### src/rtl/alu_issue_ctrl.sv
// Issue/writeback stage around the 16-bit ALU: 4-cycle IDLE->FETCH->EXEC->WB walk, 8x16 regfile, Z/N flags.
// in_ready is low from accept until WB retires; ALU_ISSUE_NOP7_EN turns opc 7 into a no-writeback NOP.
module alu_issue_ctrl #(
  parameter int NREG = 8,
  parameter int DW   = 16
) (
  input  logic          clk,
  input  logic          rst_n,
  input  logic          in_valid,
  output logic          in_ready,
  input  logic [12:0]   in_instr,
  input  logic          wr_en,
  input  logic [2:0]    wr_addr,
  input  logic [DW-1:0] wr_data,
  input  logic [2:0]    rd_addr,
  output logic [DW-1:0] rd_data,
  output logic [DW-1:0] alu_inA,
  output logic [DW-1:0] alu_inB,
  output logic [2:0]    alu_opc,
  output logic          alu_inC,
  input  logic [DW-1:0] alu_w,
  input  logic          alu_zer,
  input  logic          alu_neg,
  output logic          flag_z,
  output logic          flag_n,
  output logic          busy,
  output logic          done
);

  typedef enum logic [1:0] {
    ST_IDLE  = 2'd0,
    ST_FETCH = 2'd1,
    ST_EXEC  = 2'd2,
    ST_WB    = 2'd3
  } state_t;

  state_t        r_state;
  logic [12:0]   r_ir;
  logic [DW-1:0] r_res;
  logic          r_res_z;
  logic          r_res_n;
  logic          r_in_ready;
  logic          r_busy;
  logic          r_done;
  logic [DW-1:0] r_alu_a;
  logic [DW-1:0] r_alu_b;
  logic [2:0]    r_alu_opc;
  logic          r_alu_c;
  logic          r_flag_z;
  logic          r_flag_n;
  logic [DW-1:0] r_regs [NREG];

  logic [2:0] w_opc;
  logic       w_cin;
  logic [2:0] w_dst;
  logic [2:0] w_srca;
  logic [2:0] w_srcb;
  logic       w_is_nop;
  logic       w_wb_commit;

  assign w_opc  = r_ir[12:10];
  assign w_cin  = r_ir[9];
  assign w_dst  = r_ir[8:6];
  assign w_srca = r_ir[5:3];
  assign w_srcb = r_ir[2:0];

`ifdef ALU_ISSUE_NOP7_EN
  assign w_is_nop = (w_opc == 3'd7);
`else
  assign w_is_nop = 1'b0;
`endif

  assign w_wb_commit = (r_state == ST_WB) && !w_is_nop;

  always_ff @(posedge clk or negedge rst_n) begin
    if (!rst_n) begin
      r_state    <= ST_IDLE;
      r_ir       <= '0;
      r_res      <= '0;
      r_res_z    <= 1'b0;
      r_res_n    <= 1'b0;
      r_in_ready <= 1'b1;
      r_busy     <= 1'b0;
      r_done     <= 1'b0;
      r_alu_a    <= '0;
      r_alu_b    <= '0;
      r_alu_opc  <= '0;
      r_alu_c    <= 1'b0;
      r_flag_z   <= 1'b0;
      r_flag_n   <= 1'b0;
    end else begin
      case (r_state)
        ST_IDLE: begin
          if (in_valid) begin
            r_ir       <= in_instr;
            r_state    <= ST_FETCH;
            r_in_ready <= 1'b0;
            r_busy     <= 1'b1;
          end
        end
        ST_FETCH: begin
          // Operands are sampled pre-edge, so a host write landing on this edge is not seen.
          r_alu_a   <= r_regs[w_srca];
          r_alu_b   <= r_regs[w_srcb];
          r_alu_opc <= w_opc;
          r_alu_c   <= w_cin;
          r_state   <= ST_EXEC;
        end
        ST_EXEC: begin
          r_res   <= alu_w;
          r_res_z <= alu_zer;
          r_res_n <= alu_neg;
          r_done  <= 1'b1;
          r_state <= ST_WB;
        end
        ST_WB: begin
          if (w_wb_commit) begin
            r_flag_z <= r_res_z;
            r_flag_n <= r_res_n;
          end
          r_done     <= 1'b0;
          r_busy     <= 1'b0;
          r_in_ready <= 1'b1;
          r_state    <= ST_IDLE;
        end
        default: begin
          r_state <= ST_IDLE;
        end
      endcase
    end
  end

  // Writeback takes priority over a host write to the same entry on the same edge.
  always_ff @(posedge clk or negedge rst_n) begin
    if (!rst_n) begin
      for (int i = 0; i < NREG; i++) begin
        r_regs[i] <= '0;
      end
    end else begin
      for (int i = 0; i < NREG; i++) begin
        if (w_wb_commit && (w_dst == 3'(i))) begin
          r_regs[i] <= r_res;
        end else if (wr_en && (wr_addr == 3'(i))) begin
          r_regs[i] <= wr_data;
        end
      end
    end
  end

  assign rd_data  = r_regs[rd_addr];
  assign in_ready = r_in_ready;
  assign busy     = r_busy;
  assign done     = r_done;
  assign alu_inA  = r_alu_a;
  assign alu_inB  = r_alu_b;
  assign alu_opc  = r_alu_opc;
  assign alu_inC  = r_alu_c;
  assign flag_z   = r_flag_z;
  assign flag_n   = r_flag_n;

endmodule

### config.mk
export PLATFORM = ihp-sg13g2
export DESIGN_NAME = alu_issue_ctrl
export DESIGN_NICKNAME = d
export VERILOG_FILES = /design/src/rtl/alu_issue_ctrl.sv
export SDC_FILE = /design/constraint.sdc
export NUM_CORES = 1
export LEC_CHECK = 0
export BUFFER_PORTS_ARGS = -buffer_cell sg13g2_buf_1
export CAP_MARGIN = 20
export CELL_PAD_IN_SITES_DETAIL_PLACEMENT = 1
export CELL_PAD_IN_SITES_GLOBAL_PLACEMENT = 1
export CORE_MARGIN = 20
export CORE_UTILIZATION = 35
export DETAILED_ROUTE_END_ITERATION = 8
export GPL_TIMING_DRIVEN = 0
export PLACE_DENSITY = 0.61
export SLEW_MARGIN = 0
export SYNTH_ARGS = -nofsm -noshare
export SYNTH_HDL_FRONTEND = slang
export SYNTH_SLANG_ARGS = --single-unit
export TNS_END_PERCENT = 10
### constraint.sdc
create_clock -name clk -period 1.13 [get_ports clk]
set_input_delay 0.0565 -clock clk [delete_from_list [all_inputs] [get_ports clk]]
set_output_delay 0.0565 -clock clk [all_outputs]
set_load 0.02 [all_outputs]
### ihp-sg13g2_excerpts/config.mk
# From ihp-sg13g2/config.mk (excerpt)
# A value set with ?= is a default, which the design's own settings replace.
export DONT_USE_CELLS += \
sg13g2_lgcp_1 \
sg13g2_sighold \
sg13g2_slgcp_1 \
sg13g2_dfrbp_2
export IO_PLACER_V ?= Metal2
export IO_PLACER_H ?= Metal3
export CORE_MARGIN ?= 17.5
export PLACE_DENSITY ?= 0.65
export MIN_ROUTING_LAYER    ?= Metal2
export MAX_ROUTING_LAYER    ?= Metal5
### ihp-sg13g2_excerpts/tech.lef
# From ihp-sg13g2/lef/sg13g2_tech.lef (excerpt)
LAYER Metal2
  TYPE ROUTING ;
  DIRECTION VERTICAL ;
  PITCH 0.48 ;
  WIDTH 0.20 ;
END Metal2
LAYER Metal3
  TYPE ROUTING ;
  DIRECTION HORIZONTAL ;
  PITCH 0.42 ;
  WIDTH 0.20 ;
END Metal3
LAYER Metal4
  TYPE ROUTING ;
  DIRECTION VERTICAL ;
  PITCH 0.48 ;
  WIDTH 0.20 ;
END Metal4
LAYER Metal5
  TYPE ROUTING ;
  DIRECTION HORIZONTAL ;
  PITCH 0.42 ;
  WIDTH 0.20 ;
END Metal5
# From ihp-sg13g2/lef/sg13g2_stdcell.lef (excerpt)
SITE CoreSite
  CLASS CORE ;
  SIZE 0.48 BY 3.78 ;
END CoreSite
### ihp-sg13g2_excerpts/setRC.tcl
# From ihp-sg13g2/setRC.tcl (excerpt)
# Resistance in kohm and capacitance in pF, per um of wire. Final timing uses extracted values instead.
set_layer_rc -layer Metal2 -resistance 2.53519E-03 -capacitance 1.69121E-04
set_layer_rc -layer Metal3 -resistance 1.54329E-03 -capacitance 1.82832E-04
set_layer_rc -layer Metal4 -resistance 6.31424E-04 -capacitance 1.66454E-04
set_layer_rc -layer Metal5 -resistance 6.84051E-04 -capacitance 8.57431E-05
set_wire_rc -signal -resistance 2.07259E-03 -capacitance 1.73072E-04
set_wire_rc -clock -resistance 2.48603E-03 -capacitance 1.44812E-04
### ihp-sg13g2_excerpts/cells.lib
/* An excerpt, not the whole library; the values are those that the flow read. It holds, for a
   selection of cell families, the type with the most total area after synthesis of run 1. It also
   covers part of the worst setup path after layout of run 1. Delay tables are given for some arcs
   of that path, cut to the rows and columns near its slews and loads. Of an arc's conditions, only
   those that set its delay on the path are kept. Further tables are examples, with their first few
   index points only. Other cells, attributes and tables are omitted. */
/* ihp-sg13g2/lib/sg13g2_stdcell_typ_1p20V_25C.lib */
library (sg13g2_stdcell_typ_1p20V_25C) {
  delay_model : table_lookup;
  capacitive_load_unit (1,pf);
  leakage_power_unit : "1pW";
  time_unit : "1ns";
  voltage_unit : "1V";
  nom_temperature : 25;
  nom_voltage : 1.2;
  operating_conditions (sg13g2_stdcell_typ_1p20V_25C) {
    process : 1;
    temperature : 25;
    voltage : 1.2;
  }
  lu_table_template (TIMING_DELAY_7x7ds1) {
    variable_1 : input_net_transition;
    variable_2 : total_output_net_capacitance;
  }
  power_lut_template (passive_POWER_7x1ds1) {
    variable_1 : input_transition_time;
  }
  cell (sg13g2_a21oi_1) {
    area : 9.072;
    cell_leakage_power : 114.477;
    pin (Y) {
      direction : "output";
      function : "!((A1*A2)+B1)";
    }
    pin (A1) {
      direction : "input";
      capacitance : 0.00301392;
    }
    pin (A2) {
      direction : "input";
      capacitance : 0.00304949;
    }
    pin (B1) {
      direction : "input";
      capacitance : 0.00287829;
    }
  }
  cell (sg13g2_buf_8) {
    area : 23.5872;
    cell_leakage_power : 692.69;
    pin (X) {
      direction : "output";
      function : "A";
      timing () {
        related_pin : "A";
        timing_sense : positive_unate;
        timing_type : combinational;
        cell_fall (TIMING_DELAY_7x7ds1) {
          index_1 ("0.0186, 0.0966");
          index_2 ("0.001, 0.1872");
          values ( \
            "0.0630408, 0.128584", \
            "0.100198, 0.166951" \
          );
        }
      }
    }
    pin (A) {
      direction : "input";
      capacitance : 0.00856578;
    }
  }
  cell (sg13g2_dfrbpq_1) {
    area : 48.9888;
    cell_leakage_power : 510.516;
    pin (Q) {
      direction : "output";
      function : "IQ";
      timing () {
        related_pin : "CLK";
        timing_sense : non_unate;
        timing_type : rising_edge;
        cell_rise (TIMING_DELAY_7x7ds1) {
          index_1 ("0.0186, 0.0966, 0.174");
          index_2 ("0.001, 0.0234, 0.039");
          values ( \
            "0.156312, 0.221556, 0.264872", \
            "0.193883, 0.259702, 0.303134", \
            "0.219552, 0.28525, 0.328671" \
          );
        }
      }
    }
    pin (CLK) {
      direction : "input";
      capacitance : 0.00276968;
      internal_power () {
        rise_power (passive_POWER_7x1ds1) {
          index_1 ("0.0186, 0.0966, 0.174");
          values ( \
            "0.0110468, 0.0106605, 0.0106869" \
          );
        }
      }
    }
    pin (D) {
      direction : "input";
      capacitance : 0.00141962;
    }
    pin (RESET_B) {
      direction : "input";
      capacitance : 0.00508666;
    }
    ff (IQ,IQN) {
      clear : "RESET_B'";
      clocked_on : "CLK";
      next_state : "D";
    }
  }
  cell (sg13g2_mux2_1) {
    area : 18.144;
    cell_leakage_power : 246.339;
    pin (X) {
      direction : "output";
      function : "(!S*A0)+(S*A1)";
      timing () {
        related_pin : "S";
        timing_sense : negative_unate;
        timing_type : combinational;
        when : "(A0 * !A1)";
        cell_fall (TIMING_DELAY_7x7ds1) {
          index_1 ("0.0186, 0.0966, 0.174");
          index_2 ("0.001, 0.0234");
          values ( \
            "0.138607, 0.204684", \
            "0.171992, 0.237997", \
            "0.193266, 0.259153" \
          );
        }
      }
    }
    pin (A0) {
      direction : "input";
      capacitance : 0.00278055;
    }
    pin (A1) {
      direction : "input";
      capacitance : 0.00288461;
    }
    pin (S) {
      direction : "input";
      capacitance : 0.00505031;
    }
  }
  cell (sg13g2_nand2_2) {
    area : 10.8864;
    pin (Y) {
      direction : "output";
      function : "!(A*B)";
      timing () {
        related_pin : "B";
        timing_sense : negative_unate;
        timing_type : combinational;
        cell_fall (TIMING_DELAY_7x7ds1) {
          index_1 ("0.0186, 0.0966");
          index_2 ("0.001, 0.0468");
          values ( \
            "0.0335398, 0.133185", \
            "0.0573555, 0.170153" \
          );
        }
      }
    }
    pin (A) {
      direction : "input";
      capacitance : 0.00559162;
    }
    pin (B) {
      direction : "input";
      capacitance : 0.00571313;
    }
  }
  cell (sg13g2_nor3_2) {
    area : 16.3296;
    pin (Y) {
      direction : "output";
      function : "!(A+B+C)";
      timing () {
        related_pin : "C";
        timing_sense : negative_unate;
        timing_type : combinational;
        cell_rise (TIMING_DELAY_7x7ds1) {
          index_1 ("0.0186, 0.0966");
          index_2 ("0.001, 0.0468");
          values ( \
            "0.0462979, 0.253526", \
            "0.0695274, 0.282839" \
          );
        }
      }
    }
    pin (A) {
      direction : "input";
      capacitance : 0.00575969;
    }
    pin (B) {
      direction : "input";
      capacitance : 0.0057518;
    }
    pin (C) {
      direction : "input";
      capacitance : 0.00557185;
    }
  }
  cell (sg13g2_or2_1) {
    area : 9.072;
    pin (X) {
      direction : "output";
      function : "(A+B)";
      timing () {
        related_pin : "B";
        timing_sense : positive_unate;
        timing_type : combinational;
        cell_fall (TIMING_DELAY_7x7ds1) {
          index_1 ("0.0186, 0.0966");
          index_2 ("0.001, 0.0234");
          values ( \
            "0.0860163, 0.150795", \
            "0.117977, 0.183621" \
          );
        }
      }
    }
    pin (A) {
      direction : "input";
      capacitance : 0.00246875;
    }
    pin (B) {
      direction : "input";
      capacitance : 0.00229712;
    }
  }
}
# Yosys cells after proc, flatten, opt, wreduce, memory -nomap -nowiden
# Index checks and enable logic that the tools add are counted.
[word_totals]
word_cells = 109
reg_bits = 202
inputBits = 57
out_inout_bits = 57
[classes]
order_cmp = 3
bitwise = 3
muxes = 32
n_reduce_logical = 31
n_eq_ne = 18
[ops]
columns = ["op", "count"]
rows = [
  ["16-bit two-way mux", 22],
  ["16-bit binary-select mux with 3-bit select", 3],
  ["3-bit equality test (second input constant)", 8],
  ["2-bit nonzero test", 10],
  ["1-bit logical AND", 16],
  ["3-bit by 2-bit equality test with 1-bit output (second input constant)", 4],
  ["4-bit >= comparator (second input constant)", 3],
  ["3-bit inverter with 4-bit output", 3],
  ["2-bit case mux with 4 select lines", 1],
  ["3-bit by 1-bit equality test with 1-bit output (second input constant)", 2],
  ["3-bit zero test", 2],
  ["1-bit case mux with 2 select lines", 3],
  ["2-bit equality test (second input constant)", 2],
  ["2-bit AND reduction", 2],
  ["2-bit by 1-bit equality test with 1-bit output (second input constant)", 1],
  ["2-bit zero test", 1],
  ["1-bit two-way mux", 2],
  ["2-bit two-way mux", 1],
  ["2-bit inequality test (second input constant)", 1],
]

# Logic depth before layout (Yosys ltp)
# Gate-level depths: netlist of run 1.
[logic_depth]
word_depth = 4
ltp_mapped = 8

# Least setup slack after synthesis of run 1
# Ideal clock, no wire load.
[synth_path]
kind = "flip-flop to flip-flop"
start = "reg r_state[1]"
end = "reg r_regs[112] (netlist bit)"
path_buffers = 4
t_arrival_ns = 0.923
synth_period_minus_slack_ns = 1.045
path_stages_with_launch = 9
slack_ns = 0.085
path_cell_list = "dfrbpq_1 > buf_8 > nand2_2 > or2_1 > buf_4 > nor3_2 > buf_8 > buf_16 > mux2_1"
[synth_between]
elab_chain_len = 3
word_cells_on_any_way = 4
[synth_lines]
columns = ["element", "line_no", "text"]
rows = [
  ["start: declaration", "37", "state_t r_state;"],
  ["start signal: assignment", "77", "r_state <= ST_IDLE;"],
  ["start signal: assignment", "96", "r_state <= ST_FETCH;"],
  ["start signal: assignment", "107", "r_state <= ST_EXEC;"],
  ["2-bit equality test (*)", "73", "assign w_wb_commit = (r_state == ST_WB) && !w_is_nop;"],
  ["1-bit logical AND (*)", "141", "if (w_wb_commit && (w_dst == 3'(i))) begin"],
  ["16-bit two-way mux / 2-bit nonzero test (equally long branches)", "n/a", ""],
  ["end signal: indexed assignment", "142", "r_regs[i] <= r_res;"],
  ["end signal: indexed assignment", "144", "r_regs[i] <= wr_data;"],
  ["end: declaration", "51", "logic [DW-1:0] r_regs [NREG];"],
]
# Every way passes the cells marked *; elsewhere a longest branch is shown, timed or not.
# A chain may end at the register's enable or synchronous reset.

# Worst setup path after layout of run 1
[layout_path]
start = "reg r_state[1]"
end = "reg r_regs[125] (netlist bit)"
# The elaborated chain is that of the path after synthesis.

# Use of the excerpt's cells after synthesis of run 1
[synth_cell_usage]
columns = ["cell_type", "count", "total_area_um2"]
rows = [
  ["dfrbpq_1", 202, 9895.7],
  ["mux2_1", 437, 7928.9],
  ["buf_8", 22, 518.9],
  ["a21oi_1", 18, 163.3],
  ["nor3_2", 2, 32.7],
  ["or2_1", 2, 18.1],
  ["nand2_2", 1, 10.9],
  ["types not in the excerpt (21)", 235, 4033.4],
  ["total", 919, 22602.0],
]

# Worst setup path after layout of run 1, arc by arc
# Extracted parasitics: loads include the wires, and delays are computed at the effective capacitance, not at the whole load.
[layout_path_start]
kind = "flip-flop to flip-flop"
launch_clk_at_ns = 0.2993
[layout_arcs]
columns = ["cell_type", "pins", "edges", "wire_delay_in_ns", "input_transition_ns", "output_load_pF", "arc_delay_ns", "t_out_ns"]
rows = [
  ["dfrbpq_1", "CLK to Q", "rise to rise", 0.0000, 0.0262, 0.0101, 0.1864, 0.4857],
  ["buf_8", "A to X", "rise to rise", 0.0001, 0.0504, 0.0247, 0.0805, 0.5663],
  ["nand2_2", "B to Y", "rise to fall", 0.0004, 0.0266, 0.0094, 0.0544, 0.6211],
  ["or2_1", "B to X", "fall to fall", 0.0001, 0.0396, 0.0119, 0.1263, 0.7474],
  ["buf_8", "A to X", "fall to fall", 0.0002, 0.0530, 0.0308, 0.0898, 0.8373],
  ["nor3_2", "C to Y", "fall to rise", 0.0009, 0.0275, 0.0233, 0.1499, 0.9881],
  ["buf_8", "A to X", "rise to rise", 0.0008, 0.1797, 0.0341, 0.1329, 1.1218],
  ["buf_16", "A to X", "rise to rise", 0.0009, 0.0367, 0.0442, 0.0728, 1.1956],
  ["buf_16", "A to X", "rise to rise", 0.0018, 0.0252, 0.1044, 0.0781, 1.2756],
  ["mux2_1", "S to X", "rise to fall", 0.0050, 0.0395, 0.0025, 0.1519, 1.4324],
]
[layout_path_end]
t_arrival_ns = 1.4324
t_required_ns = 1.3194
slack_ns = -0.1131

==> results of run 1 <==
routing by layer:
layer	global-route usage (%)	part of all wire [%]	vias to the layer above
Metal4	0.129	2.5	0
Metal3	16.5	47	152
Metal5	0	0	-
Metal2	23.2	51	4409
Metal1	-	-	4208
report_power, final:
group	internal [mW]	switching [mW]
Clock	4.03	2.31
Combinational	11.2	7.19
Sequential	14.7	1.97
worst max-delay path: stages, from the launching register on:
cell and delay, ps:
dfrbpq_1 190, buf_8 80, nand2_2 50, or2_1 130
buf_8 90, nor3_2 150, buf_8 130, buf_16 70
buf_16 80, mux2_1 150
how the worst min path moves through the flow:
stage / cells past startpoint / from / slack (ps) / to
floorplan: 0 / rst_n / 150 / alu_inA[0]
global placement: 2 / alu_zer / 250 / r_res_z
detailed placement: 2 / alu_w[2] / 250 / r_res[2]
CTS: 4 / wr_data[2] / 90 / r_regs[2]
global route: 4 / wr_data[2] / 110 / r_regs[2]
finish: 4 / wr_data[2] / 110 / r_regs[2]
flip-flops by register name (all words and copies together) (netlist names), 2 cells and up:
signal and count:
r_state 2, alu_inA 16, alu_inB 16, r_ir 13, alu_opc 3, r_res 16, r_regs 128
metrics by stage:
stage                     area, um2  power [mW]
final                         28200        41.4
after global routing          28200        43.1
after CTS                     27800        41.0
after detailed placement      24000        32.2
after global placement        23300        31.5
after floorplan               22600        27.2
placed cells by master, fill, tap and decap left out:
| cell type | count |
|---|---|
| buf_2 | 33 |
| mux2_2 | 3 |
| a21o_1 | 2 |
| o21ai_1 | 17 |
| nor2b_2 | 1 |
| or2_1 | 2 |
| buf_4 | 17 |
| mux4_1 | 64 |
| nand2b_1 | 2 |
| inv_1 | 5 |
| mux2_1 | 434 |
| nor3_2 | 2 |
| and2_1 | 16 |
| dfrbpq_1 | 196 |
| buf_8 | 54 |
| nand2_2 | 11 |
| nand4_1 | 1 |
| or3_1 | 1 |
| and4_1 | 1 |
| nand2_1 | 10 |
| dfrbpq_2 | 6 |
| nand3_1 | 4 |
| nor2_2 | 8 |
| a21oi_1 | 18 |
| buf_1 | 190 |
| dlygate4sd3_1 | 32 |
| nor2b_1 | 1 |
| nor3_1 | 2 |
| and3_1 | 1 |
| buf_16 | 71 |
what timing repair did:
item / 4_1_cts / 5_1_grt
pin swaps: 7 / 3
resized for setup: 205 / 46
setup buffers: 24 / 4
hold buffers: 32 / 0
setup endpoints to repair: 175 / 143
endpoints found under the hold margin: 33 / 0
logic make-up (layout without fill, tap and decap cells):
logic type,count (synthesis),after routing,synth area share (%)
AND/OR/NAND/NOR,63,63,2.54
flip-flops,202,202,43.8
AO/OA/AOI/OAI,37,37,1.52
buffers and inverters,116,402,6.29
multiplexers,501,501,45.9
synth_stat cells:
master and instances:
nor2b_1 1, buf_1 44, buf_4 14, buf_2 29, nor2b_2 1, a21o_1 2, dfrbpq_1 202, nand2_1 20
and4_1 1, a21oi_1 18, nor3_2 2, nand4_1 1, nor2_1 3, buf_8 22, o21ai_1 17, or2_1 2
mux2_1 437, nand2b_1 2, nand2_2 1, nor2_2 5, or3_1 1, and3_1 1, nor3_1 2, and2_1 16
mux4_1 64, buf_16 2, inv_1 5, nand3_1 4
area by class of cell:
cell class | count | share of cell area (%)
inverters | 5 | 0.0965
clock buffers | 34 | 5.08
flip-flops and latches | 202 | 35.1
multi-input cells | 601 | 40.2
plain buffers | 109 | 7.21
repair buffers | 254 | 12.3
==> impl_results.md, run 1 <==
* Hold slack at 112 ps
* Total Routing Usage GR at 9.78%
* Largest area contributor in the netlist: dfrbpq_1
* Critical path endpoint category: flip-flop
* Layout Cells excl Fill at 1,205
* Final worst path period need at 1240 ps
* # diodes at 0
* First-pass GRT wire length at 90,300 um
* Die width at 294 um
* R2r setup slk at -110 ps
* Mean post-synth cell area at 24.6 um2
* Peak supply drop at 8.91 mV
* Share of the synthesized area in the top cell type at 43.8%
* Post-DRT Antenna Nets at 0
* WL Metal4 at 1650 um
* Final setup fails at 68
* Fin. max-slew vios at 0
* Post-Syn Area at 22,600 um2
* Worst-case clock buffer depth at 3
* Drt via density at 7.28
* 1st-iter DRT viols at 428
* Clk Latency, worst-skew pair at 310 ps
* Final Cycle Share at 110%
* Worst Setup Start Kind: flip-flop
* Vias post-DR at around 8,800
* Core Area at 63,300 um2
* Port bufs at between 90 and 100
* Depth of the CTS H-tree at 2
* WL Metal2 at about 33,000 um
* Seq. cell area at roughly 10000 um2
* R2r worst-path depth at 9
* HP Class: primary input to flip-flop
* YS warnings at 1
* CTS tree: built
* Initial antenna violation count at 0
* Routed wire per std cell at 54.4 um
* Failing checks: negative setup slack
* Worst R2R Start: r_state[1]
* F_max at 804 MHz
* Die area at 86,500 um2
* Fillers at ~3,800
* Final #Nets at roughly 1,300
* Pins over their fanout limit at 0
* Pleak at 2390 nW
* Die height at 294 um
* Post-Place Worst Slack at -760 ps
* Routed length on Metal3 at 30,700 um
* #FFs+latches synth at 202
* Final setup margin at -113 ps
* CTS buffer count at 31
* Hold Fails Final Rpt at 0
* Max-cap check violation count at 0
* Total Wirelength at 65,600 um
* WP data arrival at between 1000 and 1500 ps
* Largest net degree at the start of global routing at 9
* CP Data Required Time at 1320 ps
* Io pins at between 100 and 150
* Post-Place Cells at 1,113
* Area Overhead vs Synth at 24.8%
* RR Endpoint: r_regs[125]
* Worst Clk Skew at 11.3 ps
* Clock Sinks at 202
* Status: finished with violations
* First-pass DRT Iterations at 4
* Synth Instances at between 900 and 1,000
* Share of the yosys chip area belonging to registers at 43.8%
* DPL Wire Length at 47,900 um
* Initial core utilization at between 30% and 40%
* GP Congestion at 0.489
* TAP cells at 0
* DRC viols at 0
* CP Class: flip-flop to flip-flop
* CP Max Fanout at 8
* Clock root cell: buf_8
* Worst rel slew slack at 81.1%
* Layout cell share with drive strength beyond 1 at roughly 17%
* Vias in the first global route at 9,488
* # rows at 66
* Setup_tns at -4250 ps
* Total gr overflow at 0
* Worst Setup EP: r_regs[125]
* Ranking of synthesized cells by area: dfrbpq_1, mux2_1, mux4_1
* Worst-Margin Slew at around 470 ps
* PD cells at 1470 nW/um2
* Finished Core Util at 44.5%
* Clock slew at reported path FFs at 30 ps
* Post-Syn Nets at 976
* Multi-input logic area at 11,300 um2
* Crit path from: r_state[1]
* RSZ-0062 raised after global routing: true
* Netlist cell types at 28
Power figures use the tool's default switching activity.
==> run 2: changes to the inputs <==
--- a/config.mk
+++ b/config.mk
@@ -5,6 +5,7 @@
 export SDC_FILE = /design/constraint.sdc
 export NUM_CORES = 1
 export LEC_CHECK = 0
+export ABC_AREA = 1
 export BUFFER_PORTS_ARGS = -buffer_cell sg13g2_buf_1
 export CAP_MARGIN = 20
 export CELL_PAD_IN_SITES_DETAIL_PLACEMENT = 1
@@ -13,8 +14,7 @@
 export CORE_UTILIZATION = 35
 export DETAILED_ROUTE_END_ITERATION = 8
 export GPL_TIMING_DRIVEN = 0
-export PLACE_DENSITY = 0.61
-export SLEW_MARGIN = 0
+export PLACE_DENSITY = 0.65
 export SYNTH_ARGS = -nofsm -noshare
 export SYNTH_HDL_FRONTEND = slang
 export SYNTH_SLANG_ARGS = --single-unit
==> constraint.sdc (replaced) <==
create_clock -name clk -period 1.58 [get_ports clk]
set_input_delay 0.079 -clock clk [delete_from_list [all_inputs] [get_ports clk]]
set_output_delay 0.079 -clock clk [all_outputs]
set_load 0.02 [all_outputs]
==> impl_results.md, run 2 <==
* Post-Place Worst Slack at -370 ps
* Largest register by flop count: r_regs
* WP data arrival at 1760 ps
* Worst-case clock buffer depth at 3
* Vias in the first global route at 15,095
* CP max stage delay at 290 ps
* Setup_tns at 0 ps
* Worst-Margin Slew at 455 ps
* Depth of the CTS H-tree at 2
* Top-count cell post-synth: nand2_1
* Share of the yosys chip area belonging to registers at just under 40%
* Vias post-DR at around 15,000
* Die height at 310 um
* Total design power at between 20 and 30 mW
* # diodes at 0
* Max-cap check violation count at 0
* Post-Place Cells at approximately 2,200
* Total Routing Usage GR at 11.7%
* F_max at 639 MHz
* Layout cell share with drive strength beyond 1 at 18.8%
* First-pass DRT Iterations at 5
* Clock slew at reported path FFs at 30 ps
* Crit path max-delay family: buffers and inverters
* CP Cell Sequence: buf_1 > inv_1 > buf_1 > buf_1 > nand3_1 > nand3_1 > nand3_1 > nand2_1
* Fillers at 5,227
* Synth Flop Type: dfrbpq_1
* Routed wire per std cell at 39.2 um
* PD cells at 939 nW/um2
* Hold Fails Final Rpt at 0
* Synth Instances at 1,906
* Layout Cells excl Fill at 2,254
* Mean post-synth cell area at 13.4 um2
* Post-Syn Nets at 1,963
* R2r worst-path depth at 8
* Io pins at 114
* Most common cell after layout, fill and taps aside: nand2_1
* Final worst path period need at 1560 ps
* Critical path endpoint category: flip-flop
* Pleak at about 2600 nW
* TAP cells at 0
* YS warnings at 1
* Post-DRT Antenna Nets at 0
* Clock Sinks at around 200
* Largest net degree at the start of global routing at 9
* Final setup fails at 0
* Clk Latency, worst-skew pair at 330 ps
* Fin. max-slew vios at 0
* GP Congestion at approximately 0.53
* Final setup margin at between 15 and 20 ps
* Clock root cell: buf_8
* Worst Clk Skew at 18.8 ps
* First-pass GRT wire length at 124,000 um
* Area Overhead vs Synth at 16.3%
* Status: finished, final reports clean
* CP Data Required Time at 1770 ps
* Worst rel slew slack at 81.8%
* Post-route cell area at between 20,000 and 30,000 um2
* Drt via density at about 6.5
* DPL Wire Length at between 70,000 and 80,000 um
* Commonest cells after routing, fill and taps aside: nand2_1, buf_1, dfrbpq_1
* Largest area contributor in the netlist: dfrbpq_1
* Hold slack at ~180 ps
* Initial antenna violation count at 0
* #FFs+latches synth at roughly 200
* 1st-iter DRT viols at 1,111
* R2r setup slk at 20 ps
* # rows at 70
* Hold depth at 6
* HP Class: primary input to flip-flop
* CP Class: flip-flop to flip-flop
* DRC viols at 0
* Max reg flops at 128
* Final Cycle Share at 99.0%
* Worst Setup Start Kind: flip-flop
* Share of the synthesized area in the top cell type at slightly below 40%
* Core Area at a little over 70,000 um2
* Ranking of synthesized cells by area: dfrbpq_1, nand2_1, nand2_2
* Total gr overflow at 0
* Netlist cell types at 22
* Final #Nets at 2,310
* Commonest cells post-synth: nand2_1, dfrbpq_1, nand3_1
* Placement Cell Area at 27,500 um2
* WL Metal4 at 8220 um
* CTS buffer count at 31
* Finished Core Util at 41.6%
* Bufs and invs on worst path at 4
* Total Wirelength at 88,400 um
* CP Max Fanout at 8
* RSZ-0062 raised after global routing: true
* Initial core utilization at 35.7%
* Die width at slightly above 300 um
* Peak supply drop at 22.9 mV
* Slowest cell on crit path: nand3_1
* Post-Syn Area at between 20,000 and 30,000 um2
* Port bufs at 110
* Levels on crit path at 8
* Die area at 96,100 um2
* CTS tree: built
* Routed length on Metal3 at 43,400 um
* Pins over their fanout limit at 0
* WL Metal2 at 36,700 um
[run 2: cell types whose count changed in the layout (fill, tap and decap cells not counted), moves of 126 or more]
cell and change:
nand2_2 +158, nand3_1 +190, buf_1 +159, nor3_1 +126
nand2_1 +462, mux2_1 -417, inv_1 +160
[run 2: what timing repair did]
item | CTS | global route
pin swaps | 3 | 6
endpoints found under the hold margin | 32 | 0
setup endpoints to repair | 35 | 40
setup buffers | 0 | 2
hold buffers | 32 | 0
cloned | 0 | 0
gates resized for setup | 24 | 21
[run 2: path summary, 6_finish.rpt]
check                            from          end
max in group asynchronous       rst_n  alu_inA[12]
min in group asynchronous       rst_n   r_regs[29]
setup reg to reg              r_ir[3]   alu_inA[8]
hold reg to reg            alu_inA[6]   alu_inA[6]
setup / recovery              r_ir[3]   alu_inA[8]
hold / removal             wr_addr[2]   r_regs[99]
[run 2: worst reg2reg max path: cells and delay by family, from the launching register on]
kind	cells	stage delay, ps
AND/OR/NAND/NOR	4	560
buffers and inverters	4	710
flip-flops	1	170
[run 2: cell families (layout without fill, tap and decap cells)]
kind of cell / Yosys count / count (layout) / synth area share (%)
simple gates: 1085 / 1085 / 36.1
mux: 17 / 17 / 1.21
compound gates: 280 / 280 / 12.5
flops: 202 / 202 / 38.8
buf+inv: 322 / 670 / 11.4
[run 2: area by class of cell]
class / count / area (um2) / area share [%]
multi-input cells: 1382 / 12700 / 42.8
flip-flops and latches: 202 / 9900 / 33.4
repair buffers: 314 / 2690 / 9.08
plain buffers: 153 / 2000 / 6.75
clock buffers: 34 / 1430 / 4.83
inverters: 169 / 931 / 3.14
[run 2: metal layers]
layer / vias up / GRT usage (%) / part of all wire [%]
Metal1: 7011 / - / -
Metal2: 7067 / 24.7 / 41
Metal3: 597 / 20.6 / 49
Metal4: 12 / 2.04 / 9.3
Metal5: - / 0 / 0.13
[run 2: power by group]
part / total [mW] / internal, mW / switching [mW]
Sequential: 11.4 / 10.2 / 1.17
Clock: 4.50 / 2.88 / 1.62
Combinational: 11.9 / 4.04 / 7.91
Total: 27.9 / 17.2 / 10.7
==> run 3: changes to the inputs <==
--- a/config.mk
+++ b/config.mk
@@ -14,7 +14,7 @@
 export CORE_UTILIZATION = 35
 export DETAILED_ROUTE_END_ITERATION = 8
 export GPL_TIMING_DRIVEN = 0
-export PLACE_DENSITY = 0.65
+export PLACE_DENSITY = 0.68
 export SYNTH_ARGS = -nofsm -noshare
 export SYNTH_HDL_FRONTEND = slang
 export SYNTH_SLANG_ARGS = --single-unit
==> constraint.sdc (replaced) <==
create_clock -name clk -period 1.4 [get_ports clk]
set_input_delay 0.07 -clock clk [delete_from_list [all_inputs] [get_ports clk]]
set_output_delay 0.07 -clock clk [all_outputs]
set_load 0.02 [all_outputs]
==> impl_results.md, run 3 (synthesized netlist as in run 2, its figures left out) <==
* RSZ-0062 raised after global routing: true
* GP Congestion at 0.536
* Hold Fails Final Rpt at 0
* DPL Wire Length at 73,000 um
* RR Endpoint: alu_inA[14]
* Clock power frac at 16.0%
* Crit path from: r_ir[5]
* HP Class: primary input to flip-flop
* Initial antenna violation count at 0
* Final worst path period need at 1380 ps
* Critical path endpoint category: flip-flop
* CTS tree: built
* Initial core utilization at 35.7%
* Core Area at slightly above 70,000 um2
* CTS buffer count at 31
* CP Max Fanout at 8
* Port bufs at 110
* Total gr overflow at 0
* First-pass GRT wire length at 125,000 um
* WL Metal4 at 8390 um
* Largest register by flop count: r_regs
* Most common cell after layout, fill and taps aside: nand2_1
* WL Metal2 at 36,900 um
* Net Sw Power at 12.2 mW
* R2r worst-path depth at 10
* Vias in the first global route at around 15,000
* CP Class: flip-flop to flip-flop
* Final Cycle Share at 98.7%
* Worst rel slew slack at 83.1%
* Routed length on Metal3 at 43,200 um
* Io pins at ~110
* Cell-internal power at 19.9 mW
* # rows at 70
* Final setup fails at 0
* Worst-Margin Slew at 424 ps
* Total Routing Usage GR at between 10% and 20%
* Post-route cell area at 30,400 um2
* Worst Clk Skew at around 27 ps
* Largest net degree at the start of global routing at 9
* 1st-iter DRT viols at 932
* Combinational power share at 43.6%
* Placement Cell Area at approximately 28,000 um2
* Status: finished, final reports clean
* First-pass DRT Iterations at 4
* Pins over their fanout limit at 0
* Max reg flops at 128
* Hold depth at 5
* DRC viols at 0
* Worst-case clock buffer depth at 3
* Finished Core Util at 42.6%
* Sequential share of power at 40.4%
* Vias post-DR at 14,603
* Depth of the CTS H-tree at 2
* Die height at 310 um
* Drt via density at 6.48
* Clk Latency, worst-skew pair at around 330 ps
* WP data arrival at 1590 ps
* R2r setup slk at 20 ps
* Routed wire per std cell at 39.3 um
* Clock root cell: buf_8
* Fillers at 5,192
* Post-DRT Antenna Nets at 0
* Pleak at roughly 2500 nW
* Commonest cells after routing, fill and taps aside: nand2_1, buf_1, dfrbpq_1
* Die width at 310 um
* Sw frac at 38.1%
* Hold path endpoint: r_regs[17]
* Peak supply drop at 19.6 mV
* Die area at between 90,000 and 100,000 um2
* HP Start: wr_data[1]
* Total Wirelength at a little under 90,000 um
* TAP cells at 0
* Final #Nets at 2,310
* Clock Sinks at between 200 and 250
* Clock slew at reported path FFs at 30 ps
* Max-cap check violation count at 0
* Layout cell share with drive strength beyond 1 at 23.0%
* Fin. max-slew vios at 0
* CP Data Required Time at approximately 1600 ps
* Area Overhead vs Synth at 19.3%
* F_max at 723 MHz
* # diodes at 0
* PD cells at 1050 nW/um2
* Worst R2R Start: r_ir[5]
* Worst Setup Start Kind: flip-flop
run 3: changes by cell type in the layout (fill, tap and decap cells not counted), moves of 4 or more:
cell	before	now
nor2_2	9	17
a21oi_2	113	123
nand2_2	169	173
buf_8	42	63
a21oi_1	114	104
buf_1	349	285
nor2_1	70	62
nand2_1	472	468
buf_2	35	54
inv_2	3	8
buf_4	6	27
inv_1	165	157
run 3: routing by layer:
layer | vias to the layer above | track usage, % | part of all wire (%)
Metal5 | - | 0 | 0.21
Metal4 | 16 | 2.18 | 9.5
Metal3 | 603 | 20.6 | 49
Metal2 | 6998 | 25.0 | 42
Metal1 | 6986 | - | -
run 3: final cells by class:
cell class	count	area [um2]	area share, %
Buffer	148	2050	6.73
Clock buffer	34	1430	4.71
Inverter	169	956	3.14
Multi-Input combinational cell	1382	12800	42.1
Sequential cell	202	9900	32.5
Timing Repair Buffer	319	3290	10.8
run 3: timing repair:
action | CTS | global route
endpoints found under the hold margin | 32 | 0
setup buffers | 3 | 5
pin swaps | 11 | 12
hold buffers | 32 | 0
resized for setup | 100 | 105
endpoints found under the setup margin | 149 | 136
run 3: worst max-delay path by stage:
stage | end | slack (ps) | depth (start not counted)
6_report | alu_inA[14] | 20 | 10
5_1_grt | alu_inA[14] | -20 | 10
4_1_cts | rd_data[13] | -40 | 11
3_5_place_dp | alu_inB[11] | -480 | 12
3_3_place_gp | alu_inB[8] | -3900 | 1
2_1_floorplan | r_regs[70] | 350 | 10
run 3: stage by stage:
stage | hold slack, ps | total power [mW] | worst slack, ps | TNS, ps | instances
final | 185 | 32.1 | 17.8 | 0 | 2254
after global routing | 188 | 33.7 | -21.6 | -46.3 | 2254
after CTS | 161 | 31.5 | -35.5 | -61.1 | 2253
after detailed placement | 253 | 25.9 | -479 | -17590 | 2185
after global placement | 249 | 25.0 | -3900 | -766790 | 2016
after floorplan | 167 | 20.4 | 349 | 0 | 1906
run 3: power groups by stage:
stage	Clock [mW]	Sequential, mW	Combinational, mW
floorplan	0	12.7	7.77
global placement	0	13.0	12.0
detailed placement	0	12.9	13.0
CTS	5.14	12.9	13.5
global route	5.35	13.2	15.2
finish	5.14	13.0	14.0
run 3: worst max-delay path, stage by stage (launching register included):
cell,delay [ps]
dfrbpq_1,170
buf_4,70
buf_4,100
inv_4,40
buf_1,110
buf_1,230
nand2_1,100
nand3_1,50
nand3_1,230
nand3_1,110
nand2_1,50
